File: config.mk
export PLATFORM = asap7
export DESIGN_NAME = st3_switch_traversal_flat
export DESIGN_NICKNAME = d
export VERILOG_FILES = /design/src/rtl/st3_switch_traversal_if.sv /design/src/rtl/st3_switch_traversal.sv /design/src/flat_wrapper.sv
export SDC_FILE = /design/constraint.sdc
export NUM_CORES = 1
export LEC_CHECK = 0
export BUFFER_PORTS_ARGS = -buffer_cell BUFx2_ASAP7_75t_R
export CAP_MARGIN = 20
export CORE_UTILIZATION = 40
export CORNER = BC
export DETAILED_ROUTE_END_ITERATION = 7
export PLACE_DENSITY = 0.65
export SETUP_SLACK_MARGIN = 40.0
export SLEW_MARGIN = 20
export SYNTH_ARGS = -nofsm -noshare
export SYNTH_HDL_FRONTEND = slang
export SYNTH_SLANG_ARGS = --single-unit
File: constraint.sdc
# times in ps, capacitances in fF
create_clock -name clk -period 1115 [get_ports clk]
set_clock_uncertainty 10 [all_clocks]
set_input_delay 111.5 -clock clk [delete_from_list [all_inputs] [get_ports clk]]
set_output_delay 111.5 -clock clk [all_outputs]
set_load 10 [all_outputs]
File: src/rtl/st3_switch_traversal_if.sv
// Channel-side and port-side signal bundle of the switch-traversal stage.
// master = upstream allocator/monitor side, slave = the traversal stage.
interface st3_switch_traversal_if #(
    parameter int FLIT_W = 64,
    parameter int CNT_W  = 16
);
    logic [FLIT_W-1:0] flit_in_0;
    logic [FLIT_W-1:0] flit_in_1;
    logic [FLIT_W-1:0] flit_in_2;
    logic [FLIT_W-1:0] flit_in_3;
    logic [3:0]        valid_in;
    logic [3:0]        apv_0;
    logic [3:0]        apv_1;
    logic [3:0]        apv_2;
    logic [3:0]        apv_3;
    logic [3:0]        ppv_0;
    logic [3:0]        ppv_1;
    logic [3:0]        ppv_2;
    logic [3:0]        ppv_3;
    logic              clear_stats;
    logic [FLIT_W-1:0] flit_out_0;
    logic [FLIT_W-1:0] flit_out_1;
    logic [FLIT_W-1:0] flit_out_2;
    logic [FLIT_W-1:0] flit_out_3;
    logic [3:0]        valid_out;
    logic [CNT_W-1:0]  deflect_cnt;
    logic [CNT_W-1:0]  drop_cnt;
    logic              alloc_err;
    logic [1:0]        err_ch;

    modport master (
        output flit_in_0, flit_in_1, flit_in_2, flit_in_3, valid_in,
        output apv_0, apv_1, apv_2, apv_3, ppv_0, ppv_1, ppv_2, ppv_3, clear_stats,
        input  flit_out_0, flit_out_1, flit_out_2, flit_out_3, valid_out,
        input  deflect_cnt, drop_cnt, alloc_err, err_ch
    );

    modport slave (
        input  flit_in_0, flit_in_1, flit_in_2, flit_in_3, valid_in,
        input  apv_0, apv_1, apv_2, apv_3, ppv_0, ppv_1, ppv_2, ppv_3, clear_stats,
        output flit_out_0, flit_out_1, flit_out_2, flit_out_3, valid_out,
        output deflect_cnt, drop_cnt, alloc_err, err_ch
    );
endinterface

File: src/rtl/st3_switch_traversal.sv
// BLESS router switch traversal: 4x4 crossbar driven by allocated port vectors,
// registered output links, allocation protocol checks and saturating statistics.
module st3_switch_traversal #(
    parameter int FLIT_W = 64,
    parameter int CNT_W  = 16
) (
    input  logic                    clk,
    input  logic                    reset_n,
    st3_switch_traversal_if.slave   sif
);
    logic [FLIT_W-1:0] flit_in [4];
    logic [3:0]        apv     [4];
    logic [3:0]        ppv     [4];

    assign flit_in[0] = sif.flit_in_0;
    assign flit_in[1] = sif.flit_in_1;
    assign flit_in[2] = sif.flit_in_2;
    assign flit_in[3] = sif.flit_in_3;
    assign apv[0] = sif.apv_0;
    assign apv[1] = sif.apv_1;
    assign apv[2] = sif.apv_2;
    assign apv[3] = sif.apv_3;
    assign ppv[0] = sif.ppv_0;
    assign ppv[1] = sif.ppv_1;
    assign ppv[2] = sif.ppv_2;
    assign ppv[3] = sif.ppv_3;

    logic [FLIT_W-1:0] flit_q [4];
    logic [FLIT_W-1:0] flit_d [4];
    logic [3:0]        valid_q, valid_d;
    logic [CNT_W-1:0]  deflect_cnt_q, deflect_cnt_d;
    logic [CNT_W-1:0]  drop_cnt_q, drop_cnt_d;
    logic              alloc_err_q, alloc_err_d;
    logic [1:0]        err_ch_q, err_ch_d;

    logic [3:0] win, drop, taken;
    logic [2:0] dfl_inc, drop_inc;
    logic [1:0] first_drop;

    function automatic logic [CNT_W-1:0] sat_add(input logic [CNT_W-1:0] a, input logic [2:0] b);
        logic [CNT_W:0] s;
        s = {1'b0, a} + {{(CNT_W-2){1'b0}}, b};
        return s[CNT_W] ? {CNT_W{1'b1}} : s[CNT_W-1:0];
    endfunction

    // Channels are granted in index order; a port already claimed by a
    // lower-index winner turns the later channel into a dropped loser.
    always_comb begin
        taken      = 4'b0;
        win        = 4'b0;
        drop       = 4'b0;
        dfl_inc    = 3'd0;
        drop_inc   = 3'd0;
        first_drop = 2'd0;
        for (int c = 0; c < 4; c++) begin
            if (sif.valid_in[c]) begin
                if ($onehot(apv[c]) && ((apv[c] & taken) == 4'b0)) begin
                    win[c] = 1'b1;
                    taken  = taken | apv[c];
                end else begin
                    drop[c] = 1'b1;
                end
            end
        end
        for (int c = 3; c >= 0; c--) begin
            if (win[c] && ((apv[c] & ppv[c]) == 4'b0)) dfl_inc = dfl_inc + 3'd1;
            if (drop[c]) begin
                drop_inc   = drop_inc + 3'd1;
                first_drop = 2'(c);
            end
        end
    end

    // Winners hold distinct ports, so at most one channel matches per port.
    always_comb begin
        valid_d = 4'b0;
        for (int p = 0; p < 4; p++) begin
            flit_d[p] = flit_q[p];
            for (int c = 0; c < 4; c++) begin
                if (win[c] && apv[c][p]) begin
                    valid_d[p] = 1'b1;
                    flit_d[p]  = flit_in[c];
                end
            end
        end
    end

    always_comb begin
        deflect_cnt_d = sat_add(deflect_cnt_q, dfl_inc);
        drop_cnt_d    = sat_add(drop_cnt_q, drop_inc);
        alloc_err_d   = alloc_err_q;
        err_ch_d      = err_ch_q;
        if (!alloc_err_q && (drop != 4'b0)) begin
            alloc_err_d = 1'b1;
            err_ch_d    = first_drop;
        end
        if (sif.clear_stats) begin
            deflect_cnt_d = '0;
            drop_cnt_d    = '0;
            alloc_err_d   = 1'b0;
            err_ch_d      = 2'd0;
        end
    end

    always_ff @(posedge clk or negedge reset_n) begin
        if (!reset_n) begin
            valid_q       <= 4'b0;
            deflect_cnt_q <= '0;
            drop_cnt_q    <= '0;
            alloc_err_q   <= 1'b0;
            err_ch_q      <= 2'd0;
            for (int p = 0; p < 4; p++) flit_q[p] <= '0;
        end else begin
            valid_q       <= valid_d;
            deflect_cnt_q <= deflect_cnt_d;
            drop_cnt_q    <= drop_cnt_d;
            alloc_err_q   <= alloc_err_d;
            err_ch_q      <= err_ch_d;
            for (int p = 0; p < 4; p++) flit_q[p] <= flit_d[p];
        end
    end

    assign sif.flit_out_0  = flit_q[0];
    assign sif.flit_out_1  = flit_q[1];
    assign sif.flit_out_2  = flit_q[2];
    assign sif.flit_out_3  = flit_q[3];
    assign sif.valid_out   = valid_q;
    assign sif.deflect_cnt = deflect_cnt_q;
    assign sif.drop_cnt    = drop_cnt_q;
    assign sif.alloc_err   = alloc_err_q;
    assign sif.err_ch      = err_ch_q;
endmodule

File: src/flat_wrapper.sv
// flat-port wrapper written by rule: the top's interface ports become plain ports
module st3_switch_traversal_flat 
#(
    parameter int FLIT_W = 64,
    parameter int CNT_W  = 16
)
  (clk, reset_n, sif_flit_in_0, sif_flit_in_1, sif_flit_in_2, sif_flit_in_3, sif_valid_in, sif_apv_0, sif_apv_1, sif_apv_2, sif_apv_3, sif_ppv_0, sif_ppv_1, sif_ppv_2, sif_ppv_3, sif_clear_stats, sif_flit_out_0, sif_flit_out_1, sif_flit_out_2, sif_flit_out_3, sif_valid_out, sif_deflect_cnt, sif_drop_cnt, sif_alloc_err, sif_err_ch);
  st3_switch_traversal_if #(.FLIT_W(FLIT_W), .CNT_W(CNT_W)) sif_i ();
  input  logic clk;
  input  logic reset_n;
  input wire logic [$bits(sif_i.flit_in_0)-1:0] sif_flit_in_0;
  input wire logic [$bits(sif_i.flit_in_1)-1:0] sif_flit_in_1;
  input wire logic [$bits(sif_i.flit_in_2)-1:0] sif_flit_in_2;
  input wire logic [$bits(sif_i.flit_in_3)-1:0] sif_flit_in_3;
  input wire logic [$bits(sif_i.valid_in)-1:0] sif_valid_in;
  input wire logic [$bits(sif_i.apv_0)-1:0] sif_apv_0;
  input wire logic [$bits(sif_i.apv_1)-1:0] sif_apv_1;
  input wire logic [$bits(sif_i.apv_2)-1:0] sif_apv_2;
  input wire logic [$bits(sif_i.apv_3)-1:0] sif_apv_3;
  input wire logic [$bits(sif_i.ppv_0)-1:0] sif_ppv_0;
  input wire logic [$bits(sif_i.ppv_1)-1:0] sif_ppv_1;
  input wire logic [$bits(sif_i.ppv_2)-1:0] sif_ppv_2;
  input wire logic [$bits(sif_i.ppv_3)-1:0] sif_ppv_3;
  input wire logic [$bits(sif_i.clear_stats)-1:0] sif_clear_stats;
  output wire logic [$bits(sif_i.flit_out_0)-1:0] sif_flit_out_0;
  output wire logic [$bits(sif_i.flit_out_1)-1:0] sif_flit_out_1;
  output wire logic [$bits(sif_i.flit_out_2)-1:0] sif_flit_out_2;
  output wire logic [$bits(sif_i.flit_out_3)-1:0] sif_flit_out_3;
  output wire logic [$bits(sif_i.valid_out)-1:0] sif_valid_out;
  output wire logic [$bits(sif_i.deflect_cnt)-1:0] sif_deflect_cnt;
  output wire logic [$bits(sif_i.drop_cnt)-1:0] sif_drop_cnt;
  output wire logic [$bits(sif_i.alloc_err)-1:0] sif_alloc_err;
  output wire logic [$bits(sif_i.err_ch)-1:0] sif_err_ch;
  assign sif_i.flit_in_0 = sif_flit_in_0;
  assign sif_i.flit_in_1 = sif_flit_in_1;
  assign sif_i.flit_in_2 = sif_flit_in_2;
  assign sif_i.flit_in_3 = sif_flit_in_3;
  assign sif_i.valid_in = sif_valid_in;
  assign sif_i.apv_0 = sif_apv_0;
  assign sif_i.apv_1 = sif_apv_1;
  assign sif_i.apv_2 = sif_apv_2;
  assign sif_i.apv_3 = sif_apv_3;
  assign sif_i.ppv_0 = sif_ppv_0;
  assign sif_i.ppv_1 = sif_ppv_1;
  assign sif_i.ppv_2 = sif_ppv_2;
  assign sif_i.ppv_3 = sif_ppv_3;
  assign sif_i.clear_stats = sif_clear_stats;
  assign sif_flit_out_0 = sif_i.flit_out_0;
  assign sif_flit_out_1 = sif_i.flit_out_1;
  assign sif_flit_out_2 = sif_i.flit_out_2;
  assign sif_flit_out_3 = sif_i.flit_out_3;
  assign sif_valid_out = sif_i.valid_out;
  assign sif_deflect_cnt = sif_i.deflect_cnt;
  assign sif_drop_cnt = sif_i.drop_cnt;
  assign sif_alloc_err = sif_i.alloc_err;
  assign sif_err_ch = sif_i.err_ch;
  st3_switch_traversal #(.FLIT_W(FLIT_W), .CNT_W(CNT_W)) u_core (.clk(clk), .reset_n(reset_n), .sif(sif_i));
endmodule
==> flow_metrics.py, run 1 <==
metrics = {
    "clock_network": {
        "holdBufCountCts": 0,
        "cts_buffer_depth": 3,
        "tritoncts": "built",
        "post-cts-setup-buffers": 0,
        "cts_num_sinks": 295,
        "htreeDepth": 1,
        "clk_latency_ps": 70,
        "clk_pin_slew_worst_paths_ps": 14,
        "cts_root_buf": "BUFx8",
        "cts_buffers": 18,
        "postCtsResizedCells": 0,
    },
    "synthesis": {
        "synthSimpleGateAreaFrac_pct": 6.224,
        "syn_area_sq_um": 254.2,
        "synth_async_sr_flop_share_pct": 100.0,
        "ys.warnings.count": 1,
        "synthesis.instances": 1586,
        "synth_cell_types": 44,
        "synth_comb_area_leader": "compound AO/OA/AOI/OAI gates",
        "synth_flop_cell": "DFFASRHQNx1",
        "ys_ff_latch": 295,
        "synthAdderAreaFrac_pct": 0.3671,
        "seq_area_frac_synth_pct": 44.00,
        "synth-xor-area-share_pct": 1.646,
        "synth.avg_cell_area_sq_um": 0.1603,
        "synth_compound_area_share_pct": 37.43,
    },
    "global_route": {
        "grt_start_max_net_pins": 107,
        "grt-ovfl-total": 0,
        "grt_pass1_wl_microns": 13020,
        "track_usage_pct": 14.28,
        "grt_pass1_vias": 20761,
    },
    "worst_setup_path": {
        "critical_path_arrival_ps": 729,
        "endpoint_kind": "flop",
        "startpoint_type": "input pin",
        "ff2ff_path_depth": 8,
        "crit_fanout": 66,
        "required_ps": 1164,
        "r2r_slack_ps": 828,
        "critPathKind": "input pin to flop",
        "r2r_end": "u_core.sif.deflect_cnt[1]$_DFF_PN0_",
        "r2r-start": "u_core.sif.deflect_cnt[0]$_DFF_PN0_",
    },
    "hold_path": {
        "hold_end": "u_core.sif.err_ch[0]$_DFFE_PN0P_",
        "min_path_type": "flop to flop",
        "whs_path_depth": 1,
        "worstHoldStart": "u_core.sif.err_ch[0]$_DFFE_PN0P_",
    },
    "final_layout": {
        "areaGrowthSynthToFinish_pct": 23.83,
        "final.fill_count": 3184,
        "layout.nets": 2647,
        "multi_input_area_sq_um": 116.1,
        "final_util_pct": 49.81,
        "antenna_cells": 0,
        "stdcell_count": 2594,
        "drive_gt1_share_pct": 42.31,
        "regArea_sq_um": 111.8,
    },
    "routing": {
        "m4_wirelength_microns": 1731,
        "drtIter0Drc": 1215,
        "wl_microns": 9243,
        "dr_wl_m3_microns": 4263,
        "vias": 24101,
        "drt_pass1_iterations": 5,
        "ant_nets": 0,
        "m2_length_microns": 2758,
        "via_per_inst": 9.291,
        "drc": 0,
        "detail_route.wl_per_cell_microns": 3.563,
    },
    "timing": {
        "slew_viol_final": 0,
        "rsz0062_at_grt": "no",
        "final.period_utilization_pct": 60.96,
        "tns_ps": 0,
        "setup_viol": 0,
        "timing.final.crit_period_ps": 679.7,
        "hold_viol": 0,
        "tightest_slew_ps": 248.8,
        "maxSlewHeadroom_pct": 22.25,
        "worst_slack_ps": 435.3,
        "timing.fmax_ghz": 1.471,
    },
    "placed_design": {
        "place.gp.congestion": 0.6032,
        "io_buffer_count": 589,
        "dp_slack_ps": 366.8,
        "dpl.hpwl_microns": 6242,
        "placed_cells": 2558,
    },
    "floorplan": {
        "core_sq_um": 631.9,
        "io_pins": 590,
        "die_x_microns": 27.21,
        "num_rows": 93,
        "die_area_sq_um": 740.2,
        "start_util_pct": 40.23,
        "die_h_microns": 27.21,
    },
    "status": {
        "status": "completed",
    },
    "flow_run": {
        "drv_cap": 0,
    },
    "power": {
        "leakage_nw": 146.2,
        "power.density_mw_per_mm2": 5347,
        "ir_worst_vdd_mv": 1.496,
        "power.total_mw": 1.683,
    },
}
registers in the layout (all words and copies together), names as in the netlist:
| register | count |
|---|---|
| u_core.sif.flit_out_0 | 64 |
| u_core.sif.flit_out_1 | 64 |
| u_core.sif.flit_out_2 | 64 |
| u_core.sif.flit_out_3 | 64 |
| u_core.sif.deflect_cnt | 16 |
| u_core.sif.drop_cnt | 16 |
| u_core.sif.valid_out | 4 |
| u_core.sif.err_ch | 2 |
| u_core.sif.alloc_err | 1 |
worst max-delay path by stage:
stage | start | end | slack, ps | cells after the start
floorplan | sif_apv_0[0] | u_core.sif.deflect_cnt[14]$_DFF_PN0_ | 612 | 18
global placement | sif_apv_0[2] | u_core.sif.flit_out_0[8]$_DFFE_PN0P_ | 367 | 14
detailed placement | sif_apv_0[2] | u_core.sif.flit_out_0[11]$_DFFE_PN0P_ | 367 | 13
CTS | sif_apv_0[2] | u_core.sif.flit_out_0[7]$_DFFE_PN0P_ | 436 | 13
global route | sif_apv_0[3] | u_core.sif.flit_out_1[38]$_DFFE_PN0P_ | 433 | 14
finish | sif_apv_0[3] | u_core.sif.flit_out_3[9]$_DFFE_PN0P_ | 435 | 14
Yosys cell counts, drive strengths merged (4+ instances only):
cell type	instances	area share, %
INV	321	5.5
DFFASRHQN	295	44
AO221	259	15
AO222	258	18
BUF	161	4.8
AOI21	32	1.5
OR3	27	0.93
XNOR2	23	1.5
AND2	22	0.76
AND3	18	0.62
AO21	18	0.63
OR4	16	0.65
NOR2	15	0.54
NAND2	14	0.48
OR2	14	0.48
OA211	11	0.50
OR5	10	0.46
AND5	9	0.48
AND4	8	0.32
OA21	8	0.32
OAI21	6	0.28
AO22	5	0.26
NAND3	5	0.32
MAJ	4	0.21
worst max-delay path: stages:
cell	delay (ps)
BUFx2	19
OR2x2	22
OR5x1	34
AND5x2	32
AND3x2	19
BUFx3	37
OR3x1	37
AO21x2	23
NAND2x1	18
AND3x1	27
AND2x2	82
NOR2x1	118
BUFx3	56
AO221x1	37
layout by cell type, fill, tap and decap left out, drive strengths merged, types with 14 or more instances in the layout:
cell / n
AND2: 22
AND3: 18
AO21: 18
AO221: 259
AO222: 258
AOI21: 32
BUF: 634
DFFASRHQN: 295
INV: 327
NAND2: 14
NOR2: 15
OR2: 14
OR3: 27
OR4: 16
TIEHI: 295
XNOR2: 23
logic make-up (layout without fill, tap and decap cells):
family,after synthesis,count (layout)
AOI/OAI and AO/OA,615,615
xor gates and xnor gates,26,26
adders and majority gates,6,6
buffers and inverters,482,963
DFF,295,295
other,1,295
and+or+nand+nor,161,161
routing by layer:
metal / global-route usage, % / share of wire (%) / vias up
M7: 0 / 0.054 / -
M4: 5.998 / 19 / 467
M2: 31.99 / 30 / 13022
M6: 0 / 0.12 / 2
M3: 28.29 / 46 / 2978
M1: - / - / 7620
M5: 3.943 / 5.1 / 12
power by group:
part	switching (mW)	internal (mW)
Sequential	0.0328	0.482
Clock	0.156	0.164
Combinational	0.610	0.239
Total	0.798	0.885
final cells by class:
class	instances	share of cell area, %
clock buffer	23	2.006
clock inverter	8	0.3659
inverter	321	4.461
multi-input combinational	808	36.89
sequential	295	35.53
tap	233	2.159
tie	295	4.100
timing repair buffer	611	14.49
per-stage QoR:
step	hold WS [ps]	area (sq um)
6_report	31.22	314.8
5_1_grt	28.26	314.8
4_1_cts	31.36	313.7
3_5_place_dp	31.09	306.2
3_3_place_gp	31.79	306.2
2_1_floorplan	29.14	267.0
No activity file was read; power rests on OpenSTA's default activity.
==> inputs of run 2 (changes only) <==
==> constraint.sdc (replaced) <==
# times in ps, capacitances in fF
create_clock -name clk -period 710 [get_ports clk]
set_clock_uncertainty 10 [all_clocks]
set_input_delay 71 -clock clk [delete_from_list [all_inputs] [get_ports clk]]
set_output_delay 71 -clock clk [all_outputs]
set_load 10 [all_outputs]
==> flow_metrics.py, run 2 (synthesis results as in run 1) <==
metrics = {
    "worst_setup_path": {
        "critPathKind": "input pin to flop",
        "required_ps": 758,
        "r2r_slack_ps": 425,
        "startpoint_type": "input pin",
        "ff2ff_path_depth": 9,
        "crit_start": "sif_apv_0[2]",
        "r2r_end": "u_core.sif.deflect_cnt[14]$_DFF_PN0_",
        "critical_path_arrival_ps": 525,
        "endpoint_kind": "flop",
        "r2r-start": "u_core.sif.deflect_cnt[3]$_DFF_PN0_",
        "crit_fanout": 36,
    },
    "placed_design": {
        "dpl.hpwl_microns": 6250,
        "place.gp.congestion": 0.5977,
        "io_buffer_count": 589,
        "placed_cells": 2567,
    },
    "power": {
        "ir_worst_vdd_mv": 2.623,
        "leakage_nw": 146.9,
        "power.density_mw_per_mm2": 8392,
    },
    "clock_network": {
        "htreeDepth": 1,
        "cts_root_buf": "BUFx8",
        "postCtsResizedCells": 0,
        "cts_buffer_depth": 3,
        "cts_buffers": 18,
        "clk_pin_slew_worst_paths_ps": 15,
        "tritoncts": "built",
        "cts_num_sinks": 295,
        "clk_latency_ps": 70,
    },
    "final_layout": {
        "final_cell_mix": "593 x BUFx2, 321 x INVx1, 295 x DFFASRHQNx1, 295 x TIEHIx1, 259 x AO221x1",
        "stdcell_count": 2601,
        "areaGrowthSynthToFinish_pct": 23.99,
        "layout.nets": 2655,
        "antenna_cells": 0,
        "final_common_cell": "BUFx2",
        "drive_gt1_share_pct": 42.48,
    },
    "routing": {
        "ant_nets": 0,
        "drtIter0Drc": 1302,
        "via_per_inst": 9.333,
        "dr_wl_m3_microns": 4252,
        "wl_microns": 9533,
        "m4_wirelength_microns": 1865,
        "m2_length_microns": 2839,
        "drt_pass1_iterations": 6,
        "detail_route.wl_per_cell_microns": 3.665,
        "vias": 24274,
        "drc": 0,
    },
    "status": {
        "status": "completed",
    },
    "floorplan": {
        "num_rows": 93,
        "io_pins": 590,
        "die_area_sq_um": 740.2,
        "die_h_microns": 27.21,
        "start_util_pct": 40.23,
        "core_sq_um": 631.9,
        "die_x_microns": 27.21,
    },
    "global_route": {
        "grt_start_max_net_pins": 97,
        "grt_pass1_wl_microns": 13190,
        "track_usage_pct": 14.61,
        "grt_pass1_vias": 20871,
        "grt-ovfl-total": 0,
    },
    "hold_path": {
        "min_path_type": "input pin to async pin",
    },
    "flow_run": {
        "drv_cap": 0,
    },
    "timing": {
        "setup_viol": 0,
        "slew_viol_final": 0,
        "tns_ps": 0,
        "hold_viol": 0,
        "maxSlewHeadroom_pct": 21.48,
        "timing.final.crit_period_ps": 476.6,
        "tightest_slew_ps": 251.3,
        "timing.fmax_ghz": 2.098,
        "final.period_utilization_pct": 67.13,
        "rsz0062_at_grt": "no",
    },
}
[run 2: cell types whose count changed in the layout (fill, tap and decap cells not counted)]
cell | previous run | this run
BUFx12 | 2 | 4
BUFx3 | 16 | 23
CKINVDCx8 | 1 | 0
INVx3 | 3 | 0
CKINVDCx5p33 | 1 | 0
INVx5 | 2 | 1
BUFx2 | 589 | 593
[run 2: area by class of cell]
cell class	count	area, sq um
Fill cell	3157	316.7
Multi-Input combinational cell	808	116.1
Sequential cell	295	111.8
Timing Repair Buffer	619	46.29
Inverter	321	14.04
Tie cell	295	12.90
Clock buffer	28	6.998
Tap cell	233	6.794
Clock inverter	2	0.1895
[run 2: worst max-delay path, cell delays in order]
cell      delay [ps]
BUFx2             19
OR2x2             22
OR5x1             19
AND5x2            40
AO31x2            25
AOI221x1          48
AO21x1            35
AOI21x1           32
AND3x1            29
AND2x2            50
NOR3x1            31
BUFx3             39
AO221x1           35
[run 2: how the worst max path moves through the flow]
stage | slack [ps] | cells after the start | endpoint
after CTS | 246 | 13 | u_core.sif.flit_out_0[29]$_DFFE_PN0P_
final | 233 | 13 | u_core.sif.flit_out_0[29]$_DFFE_PN0P_
after floorplan | 248 | 18 | u_core.sif.deflect_cnt[14]$_DFF_PN0_
after detailed placement | 179 | 13 | u_core.sif.flit_out_0[29]$_DFFE_PN0P_
after global placement | 184 | 16 | u_core.sif.deflect_cnt[14]$_DFF_PN0_
after global routing | 220 | 13 | u_core.sif.flit_out_0[29]$_DFFE_PN0P_
[run 2: metrics by stage]
stage | instance area, sq um | total power, mW | hold slack, ps | util, % | setup WS, ps
after detailed placement | 307.1 | 2.143 | 30.87 | 48.61 | 178.6
after global routing | 315.2 | 2.698 | 2.193 | 49.88 | 220.1
after global placement | 307.1 | 2.138 | 30.83 | 48.61 | 183.9
after floorplan | 267.0 | 1.793 | 29.14 | - | 247.8
after CTS | 314.3 | 2.643 | 2.289 | 49.75 | 246.1
final | 315.2 | 2.645 | 3.066 | 49.88 | 233.4
[run 2: what timing repair did]
action | in CTS | in global routing
setup buffers | 0 | 0
endpoints found under the hold margin | 0 | 7
hold buffers | 0 | 1
[run 2: report_power, final]
| part | switching, mW | total, mW | internal (mW) |
|---|---|---|---|
| clock | 0.231 | 0.506 | 0.275 |
| combinational | 0.955 | 1.33 | 0.373 |
| sequential | 0.0523 | 0.810 | 0.758 |
[run 2: per-layer routing]
layer,share of wire (%),up-vias,GRT usage (%)
M7,0.052,-,0.02272
M6,0,4,0.008416
M5,6.0,9,4.807
M4,20,527,5.768
M3,45,3098,27.87
M2,30,13000,33.67
M1,-,7636,-
==> inputs of run 3 (changes only) <==
--- a/config.mk
+++ b/config.mk
@@ -5,12 +5,13 @@
 export SDC_FILE = /design/constraint.sdc
 export NUM_CORES = 1
 export LEC_CHECK = 0
+export ABC_AREA = 1
 export BUFFER_PORTS_ARGS = -buffer_cell BUFx2_ASAP7_75t_R
 export CAP_MARGIN = 20
 export CORE_UTILIZATION = 40
 export CORNER = BC
 export DETAILED_ROUTE_END_ITERATION = 7
-export PLACE_DENSITY = 0.65
+export PLACE_DENSITY = 0.67
 export SETUP_SLACK_MARGIN = 40.0
 export SLEW_MARGIN = 20
 export SYNTH_ARGS = -nofsm -noshare
==> constraint.sdc (replaced) <==
# times in ps, capacitances in fF
create_clock -name clk -period 420 [get_ports clk]
set_clock_uncertainty 10 [all_clocks]
set_input_delay 42 -clock clk [delete_from_list [all_inputs] [get_ports clk]]
set_output_delay 42 -clock clk [all_outputs]
set_load 10 [all_outputs]
==> flow_metrics.py, run 3 <==
metrics = {
    "worst_setup_path": {
        "r2r_end": "u_core.sif.deflect_cnt[10]$_DFF_PN0_",
        "r2r-start": "u_core.sif.deflect_cnt[1]$_DFF_PN0_",
        "ff2ff_path_depth": 8,
        "crit_fanout": 6,
        "endpoint_kind": "flop",
        "crit_start": "sif_apv_0[1]",
        "critical_path_arrival_ps": 448,
        "startpoint_type": "input pin",
        "r2r_slack_ps": 199,
        "required_ps": 463,
        "critPathKind": "input pin to flop",
    },
    "synthesis": {
        "yosys.area.top_type_share_pct": 41.11,
        "yosysMostFrequentCell": "AO221x1",
        "synthesis.instances": 1922,
        "ys.warnings.count": 1,
        "ys_ff_latch": 295,
        "synth_flop_cell": "DFFASRHQNx1",
        "ys_top_cells_by_area": "DFFASRHQNx1 41%, AO221x1 28%, NOR2x1 7.5%, INVx1 6.6%, BUFx2 4.0%",
        "synth.top_cells.by_count": "514 x AO221x1, 410 x INVx1, 295 x DFFASRHQNx1",
        "synth_cell_types": 33,
        "synth.avg_cell_area_sq_um": 0.1415,
        "synth_async_sr_flop_share_pct": 100.0,
        "syn_area_sq_um": 272.0,
        "seq_area_frac_synth_pct": 41.11,
        "synth_area_leader_cell": "DFFASRHQNx1",
    },
    "clock_network": {
        "tritoncts": "built",
        "cts_buffers": 18,
        "clk_latency_ps": 73,
        "clk_pin_slew_worst_paths_ps": 17,
        "cts_num_sinks": 295,
        "cts_buffer_depth": 3,
        "cts_root_buf": "BUFx8",
        "htreeDepth": 1,
    },
    "placed_design": {
        "place.gp.congestion": 0.6115,
        "placed_cells": 3035,
        "io_buffer_count": 589,
        "dpl.hpwl_microns": 6904,
        "place_area_sq_um": 339.0,
    },
    "final_layout": {
        "final_cell_area_sq_um": 378.7,
        "stdcell_count": 3481,
        "final_cell_mix": "975 x BUFx2, 514 x AO221x1, 408 x INVx1",
        "areaGrowthSynthToFinish_pct": 39.19,
        "final_common_cell": "BUFx2",
        "final_util_pct": 56.13,
        "antenna_cells": 0,
        "drive_gt1_share_pct": 38.92,
        "layout.nets": 3525,
        "final.fill_count": 3375,
    },
    "global_route": {
        "grt_start_max_net_pins": 72,
        "grt_pass1_wl_microns": 14800,
        "track_usage_pct": 14.95,
        "grt_pass1_vias": 25411,
        "grt-ovfl-total": 0,
    },
    "power": {
        "ir_worst_vdd_mv": 5.936,
        "power.total_mw": 4.913,
        "leakage_nw": 182.8,
        "power.density_mw_per_mm2": 12970,
    },
    "hold_path": {
        "min_path_type": "input pin to flop",
        "hold_end": "u_core.sif.flit_out_1[13]$_DFFE_PN0P_",
        "worstHoldStart": "sif_flit_in_1[13]",
        "whs_path_depth": 4,
    },
    "timing": {
        "timing.final.crit_period_ps": 404.7,
        "timing.fmax_ghz": 2.471,
        "slew_viol_final": 0,
        "setup_viol": 0,
        "maxSlewHeadroom_pct": 30.82,
        "tightest_slew_ps": 221.4,
        "final.period_utilization_pct": 96.36,
        "rsz0062_at_grt": "yes",
        "hold_viol": 0,
        "tns_ps": 0,
    },
    "routing": {
        "drc": 0,
        "vias": 27922,
        "via_per_inst": 8.021,
        "drt_pass1_iterations": 5,
        "ant_nets": 0,
        "detail_route.wl_per_cell_microns": 2.948,
        "drtIter0Drc": 1677,
        "wl_microns": 10260,
    },
    "floorplan": {
        "die_x_microns": 28.08,
        "die_area_sq_um": 788.4,
        "num_rows": 96,
        "core_sq_um": 674.6,
        "die_h_microns": 28.08,
        "io_pins": 590,
        "start_util_pct": 40.32,
    },
    "flow_run": {
        "drv_cap": 0,
    },
    "status": {
        "status": "completed",
    },
}
[run 3: changes by cell type after synthesis, moves of 27 or more]
cell     before  now
AO222x2     258    0
AO221x1     259  514
NOR2x1       14  232
INVx1       321  410
AND3x1       18   77
XOR2x2        2   30
NAND2x1      14   41
OR3x1        27    0
[run 3: repair_timing]
action / CTS / global route
hold buffers: 394 / 1
resized for setup: 28 / 9
hold endpoints to repair: 308 / 1
setup buffers: 8 / 10
pin swaps: 39 / 30
cloned: 1 / 0
setup endpoints to repair: 32 / 32
[run 3: cell type report]
cell class | count | area [sq um] | share of cell area (%)
multi-input cells | 1063 | 131.5 | 34.73
flip-flops and latches | 295 | 111.8 | 29.53
repair buffers | 1143 | 89.64 | 23.67
inverters | 412 | 18.09 | 4.778
tie cells | 295 | 12.90 | 3.408
well taps | 241 | 7.028 | 1.856
clock buffers | 25 | 6.882 | 1.817
clock inverters | 7 | 0.7873 | 0.2079
[run 3: per-layer routing]
layer  vias up  routed length [microns]  GRT usage [%]  share of wire [%]
M1        9299                        -              -                  -
M2       14507                     2954          33.17                 29
M3        3491                     4860          30.65                 47
M4         607                     1868          4.861                 18
M5          13                      567          4.389                5.5
M6           5                        3        0.01559              0.029
M7           -                        9         0.2182              0.088
[run 3: per-stage QoR]
step	hold WS [ps]	worst slack (ps)
2_1_floorplan	15.10	-48.51
3_3_place_gp	38.85	-62.41
3_5_place_dp	38.77	-69.91
4_1_cts	0.01858	13.71
5_1_grt	0.3038	1.670
6_report	3.440	15.27
[run 3: power breakdown]
group	switching [mW]	total [mW]	leakage, nW	internal [mW]
combinational	1.80	2.60	142	0.796
clock	0.421	0.896	7.47	0.475
sequential	0.0951	1.42	33.2	1.32
total	2.32	4.91	183	2.59
[run 3: logic make-up (layout without fill, tap and decap cells)]
family	Yosys count	count (layout)	synth area share, %
AOI/OAI and AO/OA	612	612	31.71
xor gates and xnor gates	32	32	1.897
adders and majority gates	2	2	0.1501
buffers and inverters	563	1587	10.77
DFF	295	295	41.11
other	1	295	0.01608
and+or+nand+nor	417	417	14.35
[run 3: worst max-delay path by stage]
stage                                            to  slack, ps
6_report       u_core.sif.deflect_cnt[10]$_DFF_PN0_         15
5_1_grt        u_core.sif.deflect_cnt[10]$_DFF_PN0_          2
3_3_place_gp    u_core.sif.deflect_cnt[6]$_DFF_PN0_        -62
4_1_cts         u_core.sif.deflect_cnt[6]$_DFF_PN0_         14
2_1_floorplan  u_core.sif.deflect_cnt[14]$_DFF_PN0_        -49
3_5_place_dp    u_core.sif.deflect_cnt[6]$_DFF_PN0_        -70
[run 3: worst max-delay path, cell delays in order]
cell     delay [ps]
BUFx12f          11
NOR2x2            8
AND4x1           25
NAND2x1           8
NAND2x1          17
NOR3x2           26
NAND2x2          17
AOI21x1          11
NOR2x1           15
NAND3x2          14
OAI21x1          15
AOI21x1          12
NAND2x2          17
NOR2x1           11
NAND2x1          15
OAI21x1          12
BUFx3            16
NAND2x1           6
AND2x2           19
XOR2x2           25
FAx1             20
INVx1             9
AO21x2           21
BUFx3            14
NAND2x1           7
XOR2x2           21
AOI21x1           8
